==> config.mk <==
export PLATFORM = asap7
export DESIGN_NAME = reset_sequencer_flat
export DESIGN_NICKNAME = d
export VERILOG_FILES = /design/src/rtl/reset_sequencer_pkg.sv /design/src/rtl/reset_sequencer_if.sv /design/src/rtl/reset_sequencer_sync_debounce.sv /design/src/rtl/reset_sequencer.sv /design/src/flat_wrapper.sv
export SDC_FILE = /design/constraint.sdc
export NUM_CORES = 1
export LEC_CHECK = 0
export BUFFER_PORTS_ARGS = -buffer_cell BUFx2_ASAP7_75t_R
export CAP_MARGIN = 10
export CORE_MARGIN = 1.2
export CORE_UTILIZATION = 47
export CORNER = TC
export CTS_BUF_LIST = BUFx4_ASAP7_75t_R BUFx8_ASAP7_75t_R
export CTS_CLUSTER_SIZE = 14
export DETAILED_ROUTE_END_ITERATION = 6
export PLACE_DENSITY = 0.65
export SLEW_MARGIN = 20
export SYNTH_ARGS = -nofsm -noshare
export SYNTH_HDL_FRONTEND = slang
export SYNTH_SLANG_ARGS = --single-unit
export TNS_END_PERCENT = 1
==> constraint.sdc <==
# times in ps, capacitances in fF
create_clock -name clk -period 460 [get_ports clk]
set_input_delay 23 -clock clk [delete_from_list [all_inputs] [get_ports clk]]
set_output_delay 23 -clock clk [all_outputs]
set_load 3 [all_outputs]
==> src/rtl/reset_sequencer_pkg.sv <==
// Shared definitions for the reset sequencer.
//  - state_e: sequencer FSM state encodings.
//  - CLK_HZ: board PLL clock frequency, used to derive the default timing parameters.
//  - cnt_width(): counter width helper that never returns zero.
package reset_sequencer_pkg;

  typedef enum logic [1:0] {
    WAIT_LOCK = 2'd0,
    HOLD      = 2'd1,
    RUN       = 2'd2
  } state_e;

  localparam int unsigned CLK_HZ = 42_000_000;

  // About 100 us of lock, rounded down to a power of two: 4096 cycles (~97.5 us).
  localparam int unsigned DEFAULT_HOLD_CYCLES = 2 ** ($clog2(CLK_HZ / 10_000) - 1);

  // 10 ms of stable button level.
  localparam int unsigned DEFAULT_DEBOUNCE_CYCLES = CLK_HZ / 100;

  function automatic int unsigned cnt_width(input int unsigned n);
    return (n <= 1) ? 1 : $clog2(n);
  endfunction

endpackage

==> src/rtl/reset_sequencer_if.sv <==
// Board-facing signal bundle of the reset sequencer.
//  isLocked   PLL lock flag (asynchronous)
//  buttonIn   raw board button (asynchronous, bouncing)
//  coreReset  active-high synchronous reset for the J1 core
//  resetDone  high while the core runs
//  lockLost   sticky lock-loss indication
// master: the board/environment side; slave: the sequencer.
interface reset_sequencer_if;

  logic isLocked;
  logic buttonIn;
  logic coreReset;
  logic resetDone;
  logic lockLost;

  modport master (
    output isLocked,
    output buttonIn,
    input  coreReset,
    input  resetDone,
    input  lockLost
  );

  modport slave (
    input  isLocked,
    input  buttonIn,
    output coreReset,
    output resetDone,
    output lockLost
  );

endinterface

==> src/rtl/reset_sequencer_sync_debounce.sv <==
// Button synchronizer and debouncer.
//  clk           sequencer clock
//  reset         synchronous active-high reset
//  btn_i         raw button, asynchronous to clk
//  btn_stable_o  debounced button level, 1 = pressed
// The raw button passes through SYNC_STAGES flops, is normalised to pressed=1 and is then
// accepted only after it has differed from the accepted level for DEBOUNCE_CYCLES cycles.
module reset_sequencer_sync_debounce
  import reset_sequencer_pkg::*;
#(
  parameter int unsigned SYNC_STAGES     = 2,
  parameter int unsigned DEBOUNCE_CYCLES = DEFAULT_DEBOUNCE_CYCLES,
  parameter bit          ACTIVE_LOW      = 1'b1
) (
  input  logic clk,
  input  logic reset,
  input  logic btn_i,
  output logic btn_stable_o
);

  if (SYNC_STAGES < 2) begin : g_bad_sync
    $error("SYNC_STAGES must be at least 2");
  end
  if (DEBOUNCE_CYCLES < 1) begin : g_bad_debounce
    $error("DEBOUNCE_CYCLES must be at least 1");
  end

  localparam int unsigned CntW = cnt_width(DEBOUNCE_CYCLES);
  localparam logic [CntW-1:0] CntMax = CntW'(DEBOUNCE_CYCLES - 1);

  logic [SYNC_STAGES-1:0] sync_q, sync_d;
  logic                   btn_sync;
  logic                   stable_q, stable_d;
  logic [CntW-1:0]        cnt_q, cnt_d;

  always_comb begin
    sync_d = {sync_q[SYNC_STAGES-2:0], btn_i};
  end

  assign btn_sync = ACTIVE_LOW ? ~sync_q[SYNC_STAGES-1] : sync_q[SYNC_STAGES-1];

  // Counter runs only while the synchronized level disagrees with the accepted one; any
  // agreeing cycle (a bounce back) clears it.
  always_comb begin
    stable_d = stable_q;
    cnt_d    = '0;
    if (btn_sync != stable_q) begin
      if (cnt_q == CntMax) begin
        stable_d = btn_sync;
      end else begin
        cnt_d = cnt_q + 1'b1;
      end
    end
  end

  always_ff @(posedge clk) begin
    if (reset) begin
      sync_q   <= '0;
      stable_q <= 1'b0;
      cnt_q    <= '0;
    end else begin
      sync_q   <= sync_d;
      stable_q <= stable_d;
      cnt_q    <= cnt_d;
    end
  end

  assign btn_stable_o = stable_q;

endmodule

==> src/rtl/reset_sequencer.sv <==
// Core reset sequencer for the J1 system on the PLL clock domain.
//  clk    PLL output clock, only clock of the block
//  reset  synchronous active-high reset of this block
//  bus    slave side of reset_sequencer_if:
//           isLocked/buttonIn in (asynchronous), coreReset/resetDone/lockLost out (registered)
// The core is held in reset until the synchronized lock has been stable for HOLD_CYCLES
// with the button released; lock loss or a debounced press puts it back into reset.
module reset_sequencer
  import reset_sequencer_pkg::*;
#(
  parameter int unsigned SYNC_STAGES       = 2,
  parameter int unsigned HOLD_CYCLES       = DEFAULT_HOLD_CYCLES,
  parameter int unsigned DEBOUNCE_CYCLES   = DEFAULT_DEBOUNCE_CYCLES,
  parameter bit          BUTTON_ACTIVE_LOW = 1'b1
) (
  input logic               clk,
  input logic               reset,
  reset_sequencer_if.slave  bus
);

  if (SYNC_STAGES < 2) begin : g_bad_sync
    $error("SYNC_STAGES must be at least 2");
  end
  if (HOLD_CYCLES < 1) begin : g_bad_hold
    $error("HOLD_CYCLES must be at least 1");
  end
  if (DEBOUNCE_CYCLES < 1) begin : g_bad_debounce
    $error("DEBOUNCE_CYCLES must be at least 1");
  end

  localparam int unsigned HoldW = $clog2(HOLD_CYCLES) + 1;
  localparam logic [HoldW-1:0] HoldMax = HoldW'(HOLD_CYCLES - 1);

  logic [SYNC_STAGES-1:0] lock_sync_q, lock_sync_d;
  logic                   lock_sync;
  logic                   btn_stable;

  state_e           state_q, state_d;
  logic [HoldW-1:0] hold_q, hold_d;
  logic             core_reset_q, core_reset_d;
  logic             done_q, done_d;
  logic             lost_q, lost_d;

  always_comb begin
    lock_sync_d = {lock_sync_q[SYNC_STAGES-2:0], bus.isLocked};
  end

  assign lock_sync = lock_sync_q[SYNC_STAGES-1];

  reset_sequencer_sync_debounce #(
    .SYNC_STAGES     (SYNC_STAGES),
    .DEBOUNCE_CYCLES (DEBOUNCE_CYCLES),
    .ACTIVE_LOW      (BUTTON_ACTIVE_LOW)
  ) u_sync_debounce (
    .clk          (clk),
    .reset        (reset),
    .btn_i        (bus.buttonIn),
    .btn_stable_o (btn_stable)
  );

  // Priority in every state: lock loss, then button, then hold counter.
  always_comb begin
    state_d = state_q;
    hold_d  = hold_q;
    lost_d  = lost_q;
    case (state_q)
      WAIT_LOCK: begin
        if (lock_sync) begin
          state_d = HOLD;
          hold_d  = '0;
        end
      end
      HOLD: begin
        if (!lock_sync) begin
          state_d = WAIT_LOCK;
        end else if (btn_stable) begin
          hold_d = '0;
        end else if (hold_q == HoldMax) begin
          state_d = RUN;
        end else begin
          hold_d = hold_q + 1'b1;
        end
      end
      RUN: begin
        if (!lock_sync) begin
          state_d = WAIT_LOCK;
          lost_d  = 1'b1;
        end else if (btn_stable) begin
          state_d = HOLD;
          hold_d  = '0;
        end
      end
      default: begin
        state_d = WAIT_LOCK;
        hold_d  = '0;
      end
    endcase
    // Outputs follow the next state so they switch on the same edge as the state does.
    core_reset_d = (state_d != RUN);
    done_d       = (state_d == RUN);
  end

  always_ff @(posedge clk) begin
    if (reset) begin
      lock_sync_q  <= '0;
      state_q      <= WAIT_LOCK;
      hold_q       <= '0;
      core_reset_q <= 1'b1;
      done_q       <= 1'b0;
      lost_q       <= 1'b0;
    end else begin
      lock_sync_q  <= lock_sync_d;
      state_q      <= state_d;
      hold_q       <= hold_d;
      core_reset_q <= core_reset_d;
      done_q       <= done_d;
      lost_q       <= lost_d;
    end
  end

  assign bus.coreReset = core_reset_q;
  assign bus.resetDone = done_q;
  assign bus.lockLost  = lost_q;

endmodule
==> src/flat_wrapper.sv <==
// flat-port wrapper written by rule: the top's interface ports become plain ports
module reset_sequencer_flat import reset_sequencer_pkg::*;
#(
  parameter int unsigned SYNC_STAGES       = 2,
  parameter int unsigned HOLD_CYCLES       = DEFAULT_HOLD_CYCLES,
  parameter int unsigned DEBOUNCE_CYCLES   = DEFAULT_DEBOUNCE_CYCLES,
  parameter bit          BUTTON_ACTIVE_LOW = 1'b1
)
  (clk, reset, bus_isLocked, bus_buttonIn, bus_coreReset, bus_resetDone, bus_lockLost);
  reset_sequencer_if bus_i ();
  input logic clk;
  input logic reset;
  input wire logic [$bits(bus_i.isLocked)-1:0] bus_isLocked;
  input wire logic [$bits(bus_i.buttonIn)-1:0] bus_buttonIn;
  output wire logic [$bits(bus_i.coreReset)-1:0] bus_coreReset;
  output wire logic [$bits(bus_i.resetDone)-1:0] bus_resetDone;
  output wire logic [$bits(bus_i.lockLost)-1:0] bus_lockLost;
  assign bus_i.isLocked = bus_isLocked;
  assign bus_i.buttonIn = bus_buttonIn;
  assign bus_coreReset = bus_i.coreReset;
  assign bus_resetDone = bus_i.resetDone;
  assign bus_lockLost = bus_i.lockLost;
  reset_sequencer #(.SYNC_STAGES(SYNC_STAGES), .HOLD_CYCLES(HOLD_CYCLES), .DEBOUNCE_CYCLES(DEBOUNCE_CYCLES), .BUTTON_ACTIVE_LOW(BUTTON_ACTIVE_LOW)) u_core (.clk(clk), .reset(reset), .bus(bus_i));
endmodule
# Yosys cells after proc, flatten, opt, wreduce, memory -nomap -nowiden
# Index checks and enable logic that the tools add are counted.
dict set report totals {
  reg_bits 42
  in_bits 4
  output_inout_bits 3
  wordCells 45
}
dict set report op_classes {
  addsub 2
  n_eq_ne 12
  muxes 14
  n_bitwise 3
  n_reduce_logical 5
}
# op count
set ops {}
lappend ops {{two-way mux 13 bit} 6}
lappend ops {{case mux 13 bit (3 select lines)} 1}
lappend ops {{adder 19 x 1 -> 19 bit (second input constant)} 1}
lappend ops {{equality test 19 bit (second input constant)} 1}
lappend ops {{adder 13 x 1 -> 13 bit (second input constant)} 1}
lappend ops {{equality test 13 x 12 -> 1 bit (second input constant)} 1}
lappend ops {{two-way mux 2 bit} 6}
lappend ops {{!= test 2 x 1 -> 1 bit (second input constant)} 3}
lappend ops {{case mux 2 bit (3 select lines)} 1}
lappend ops {{AND reduction 5 bit} 1}
lappend ops {{equality test 2 bit (second input constant)} 2}
lappend ops {{!= test 2 bit (second input constant)} 2}
lappend ops {{AND reduction 2 bit} 2}
lappend ops {{!= test 3 bit (second input constant)} 1}
lappend ops {{inverter 1 bit} 3}
lappend ops {{OR reduction 3 bit} 1}
lappend ops {{equality test 2 x 1 -> 1 bit (second input constant)} 1}
lappend ops {{logical NOT 2 bit} 1}
lappend ops {{!= test 1 bit} 1}

# Depth between registers and ports, before layout
dict set report depth {
  word_depth 6
  mapped_depth 7
  ltp_nobuf 5
}

# Cells and area by module
# From an unflattened synthesis, not the netlist that was laid out.
dict set report hier_totals {
  hier_cells 222
  area_unflattened_um2 29.408
}
# mod instances cells_per_inst area_per_inst_um2 seq_area_each_um2
set by_module_without_submodules {}
lappend by_module_without_submodules {reset_sequencer_sync_debounce 1 103 14.784 6.415}
lappend by_module_without_submodules {reset_sequencer 1 119 14.624 5.540}

# Worst setup path before layout
# OpenSTA, ideal clock, no wires.
dict set report synth_timing {
  path_type {reg2reg}
  startpoint {register u_core.u_sync_debounce.cnt_q[3]}
  endpoint {register u_core.u_sync_debounce.cnt_q[16]}
  setup_time_ps 20.2
  arrival_ps 289.9
  required_ps 439.8
  setup_slack_ps 149.9
  stages_incl_launch_ff 7
  n_path_buf 1
  period_less_slack_ps 310.1
  cell_sequence {DFFHQNx1 > OR5x1 > OR5x1 > BUFx3 > OR5x1 > NAND2x1 > AND3x2}
}
dict set report synth_between {
  elab_chain_len 2
  elab_cells_between_ends 3
  cone_classes {add/sub (1); eq/ne (1); reduce/logical (1)}
}
# item line
set synth_rtl {}
lappend synth_rtl {{from (decl)} reset_sequencer_sync_debounce.sv:34} ;# logic [CntW-1:0] cnt_q, cnt_d;
lappend synth_rtl {{from (signal assigned)} reset_sequencer_sync_debounce.sv:64} ;# cnt_q <= cnt_d;
lappend synth_rtl {{parallel branches: the longest is 2 deep, another holds adder 19 x 1 -> 19 bit} --}
# Several ways; the timed one is not identified.
# A chain may end at the register's enable or synchronous reset.

# Final worst setup path
dict set report layout_timing {
  startpoint {register u_core.u_sync_debounce.cnt_q[0]}
  endpoint {register u_core.u_sync_debounce.cnt_q[16]}
}
# The elaborated chain is that of the path after synthesis.

==> results summary <==
The flow ran to the end, and the final reports show no timing, DRC or antenna violations. The site row count came out at 27. Leaving out fill and tap cells, the most frequent cell in the layout is DFFHQNx1_ASAP7_75t_R.

The endpoint required time on the critical path is 505 ps. Counting every net in the synthesized netlist gives 218. In this run the clock root is driven by a BUFx4_ASAP7_75t_R. For this design the static power due to leakage is 0.0252 uW. The number of distinct standard cells referenced by the synthesized netlist came out at 28. The TritonCTS clock tree is built. The worst setup path is of the reg -> reg kind.

The longest clock path from root to sink contains 2 buffers. The final setup violation count is 0. The cell-internal power is 133 uW. The placeable core region is 55.1 sq um. The worst hold path begins at reset. The floorplan step set the die height to 10.0 um. Setup repair after global routing left no endpoint under its margin. The number of cells on the worst reg-to-reg path came out at 5. The largest vdd supply drop is 1.44 mV.

The core utilization of the finished layout is 54.0%. The layout has 285 filler cells. The count of synthesis-stage warnings from yosys came out at 1. From synthesis to final layout, the design area changed by 9.08%. The sink of the worst hold path is u_core.u_sync_debounce.sync_q[1]$_SDFF_PP0_. The number of global-route vias before repair came out at 1,625. The maximum clock frequency came out at 3090 MHz. The total negative setup slack is 0 ps.

The clock slew seen by the registers of the worst setup and hold paths came out at 26 ps. STA classifies the critical path startpoint as a register. Pin placement for this block handled 7 I/O pins. The clock skew after layout is 3.66 ps.

The wire length of the first global-routing pass came out at 689 um. The slack of the worst reg-to-reg path is 137 ps. Using the TritonRoute via totals, the vias-per-cell ratio works out to 6.56. For this run, asynchronously set or reset flops after synthesis account for 0%. For this run, design rule violations remaining after detail routing come to 0. At the pin with the least slew margin, the transition time is 124 ps. The switching part of the total power is 24.6%. The multi-input combinational cells in the finished layout cover a total of 13.3 sq um. The average footprint of a synthesized cell is 0.128 sq um. The number of vias after detailed routing is 1,825.

The detailed placer's ending HPWL came out at 285 um. The worst-path maximum fanout came out at 8. In this run, the number of DRC markers left after iteration 0 of detailed routing was 41. The share of final-layout standard cells stronger than drive strength 1 is 20.1%. The worst-case headroom to the max-slew limit is 61.1%.

The clock period minus worst slack came out at 323 ps. The CTS buffer count is 5. Across the whole layout, storage elements account for 12.0 sq um. In the layout the commonest cells are DFFHQNx1_ASAP7_75t_R (41), INVx1_ASAP7_75t_R (31), AND3x1_ASAP7_75t_R (22).

The finished cells cover 29.8 sq um. The TritonCTS sink count came out at 41. The largest net degree at the start of global routing came out at 20. The port buffer count is 6.

Across every metal layer, demand over resource in global routing totals 5.20%. In this run the critical register-to-register path is launched from u_core.u_sync_debounce.cnt_q[0]$_SDFF_PP0_. The register bit total from synthesis came out at 41. The sequential element share of the synthesized area came out at 43.8%. The total overflow reported by the global router is 0. The routability-driven placement congestion ratio came out at 0.551. The number of endpoints with negative hold slack in the final report came out at 0. The number of hold buffers added after cts is 5.

The initial cell density of the core came out at 49.5%. Along the worst hold path, the cell count comes to 3. The die is 10.0 um wide. After layout, the worst path uses 70.3% of the clock period. The number of slew-limit violations in the final report came out at 0.

The repair_antennas step left the layout with diodes totalling 0. The proportion of power drawn by flip-flops and latches is 60.9%. The final layout contains 227 nets. For the worst-skew pair, the clock arrives at the later sink with an insertion delay of 57 ps. The total power divided by cell area is 5920 nW/um^2.

The proportion of power drawn by the clock network is 34.5%. The worst register-to-register path ends at u_core.u_sync_debounce.cnt_q[16]$_SDFF_PP0_. Dividing the detail-routed wire length by the instance count gives 1.45 um. The detail route stage leaves a number of antenna-violating nets equal to 0. The total die area came out at 100 sq um. The worst setup path is captured at a register. The main flop type after synthesis is DFFHQNx1_ASAP7_75t_R. After synthesis, the cell types taking the most area are DFFHQNx1_ASAP7_75t_R (44%), AND3x1_ASAP7_75t_R (7.1%), OR3x1_ASAP7_75t_R (5.4%). The H-tree level count is 2.

The analysis attributes to net switching a power of 43.4 uW. The number of violations of the max-capacitance limit came out at 0. The cell taking the most area after synthesis is DFFHQNx1_ASAP7_75t_R.

The part of the power in combinational logic is 4.6%. The cell count after synthesis came out at 214. The number of detailed-routing iterations run before antenna repair came out at 3.

Summing every instance area after synthesis gives 27.3 sq um. The cell area after placement is 28.6 sq um. The wire length reported by the detailed router came out at 404 um. Post-CTS timing repair inserted 0 buffers for setup. The number of gates resized after CTS was 0. The arrival time at the worst endpoint is 368 ps. The worst hold path belongs to the class in -> reg. The portion of synthesized cell area occupied by the leading cell type came out at 43.8%.
logic make-up after synthesis:
| kind of cell | synth area share [%] |
|---|---|
| AND/OR/NAND/NOR | 32.4 |
| flip-flops | 43.8 |
| buffers and inverters | 7.43 |
| AO/OA/AOI/OAI | 13.4 |
| XOR/XNOR | 2.99 |
worst max-delay path by stage:
stage	start	end	depth (start not counted)
after detailed placement	u_core.u_sync_debounce.cnt_q[0]$_SDFF_PP0_	u_core.u_sync_debounce.cnt_q[16]$_SDFF_PP0_	5
final	u_core.u_sync_debounce.cnt_q[0]$_SDFF_PP0_	u_core.u_sync_debounce.cnt_q[16]$_SDFF_PP0_	5
after global routing	u_core.u_sync_debounce.cnt_q[0]$_SDFF_PP0_	u_core.u_sync_debounce.cnt_q[16]$_SDFF_PP0_	5
after CTS	u_core.u_sync_debounce.cnt_q[0]$_SDFF_PP0_	u_core.u_sync_debounce.cnt_q[16]$_SDFF_PP0_	5
after global placement	u_core.u_sync_debounce.cnt_q[0]$_SDFF_PP0_	u_core.u_sync_debounce.cnt_q[16]$_SDFF_PP0_	5
after floorplan	u_core.u_sync_debounce.cnt_q[3]$_SDFF_PP0_	u_core.u_sync_debounce.cnt_q[16]$_SDFF_PP0_	6
metrics by stage:
stage | setup slack [ps] | std cells | hold WS (ps) | power [uW]
2_1_floorplan | 150 | 214 | 29.0 | 118
3_3_place_gp | 141 | 265 | 45.7 | 119
3_5_place_dp | 135 | 265 | 45.7 | 119
4_1_cts | 137 | 278 | 10.2 | 178
5_1_grt | 126 | 278 | 11.4 | 181
6_report | 137 | 278 | 12.0 | 176
routing by layer:
| metal | GRT usage, % | vias up | wire (um) |
|---|---|---|---|
| M4 | 1.87 | 10 | 29 |
| M1 | - | 757 | - |
| M6 | 0 | 0 | 0 |
| M7 | 0 | - | 0 |
| M2 | 12.4 | 973 | 176 |
| M5 | 1.47 | 0 | 7 |
| M3 | 9.64 | 85 | 190 |
final cells by class:
| type | count | area share [%] |
|---|---|---|
| Clock inverter | 3 | 0.881 |
| Inverter | 31 | 4.55 |
| Timing Repair Buffer | 11 | 2.69 |
| Multi-Input combinational cell | 133 | 44.7 |
| Tap cell | 54 | 5.29 |
| Sequential cell | 41 | 40.2 |
| Clock buffer | 5 | 1.71 |
Yosys cell counts (all sizes together), types with 4 or more instances:
library cell / number
DFFHQN: 41
INV: 31
AND3: 23
OR3: 17
NAND2: 14
AO21: 9
BUF: 9
OR4: 8
AO32: 7
NOR2: 7
OAI21: 7
OR2: 7
AND2: 6
OA21: 5
OR5: 5
AND4: 4
worst max-delay path, cell delays in order, from the launching register on:
cell	delay (ps)
DFFHQNx1_ASAP7_75t_R	70
OR5x1_ASAP7_75t_R	64
OR5x1_ASAP7_75t_R	74
OR5x1_ASAP7_75t_R	59
NAND2x1_ASAP7_75t_R	14
AND3x2_ASAP7_75t_R	29
registers in the layout (all words and copies together) (netlist names):
name,count
u_core.bus.lockLost,1
u_core.bus.coreReset,1
u_core.state_q,1
u_core.u_sync_debounce.sync_q,2
u_core.hold_q,13
u_core.lock_sync_q,2
u_core.u_sync_debounce.cnt_q,19
u_core.bus.resetDone,1
u_core.u_sync_debounce.btn_stable_o,1
power by group through the flow:
stage / Combinational [uW] / Sequential (uW) / Clock [uW]
floorplan: 6.68 / 112 / 0
detailed placement: 7.43 / 112 / 0
CTS: 8.13 / 107 / 62.2
global route: 8.59 / 107 / 64.8
global placement: 7.36 / 112 / 0
finish: 8.16 / 107 / 60.7
Power figures use the tool's default switching activity.
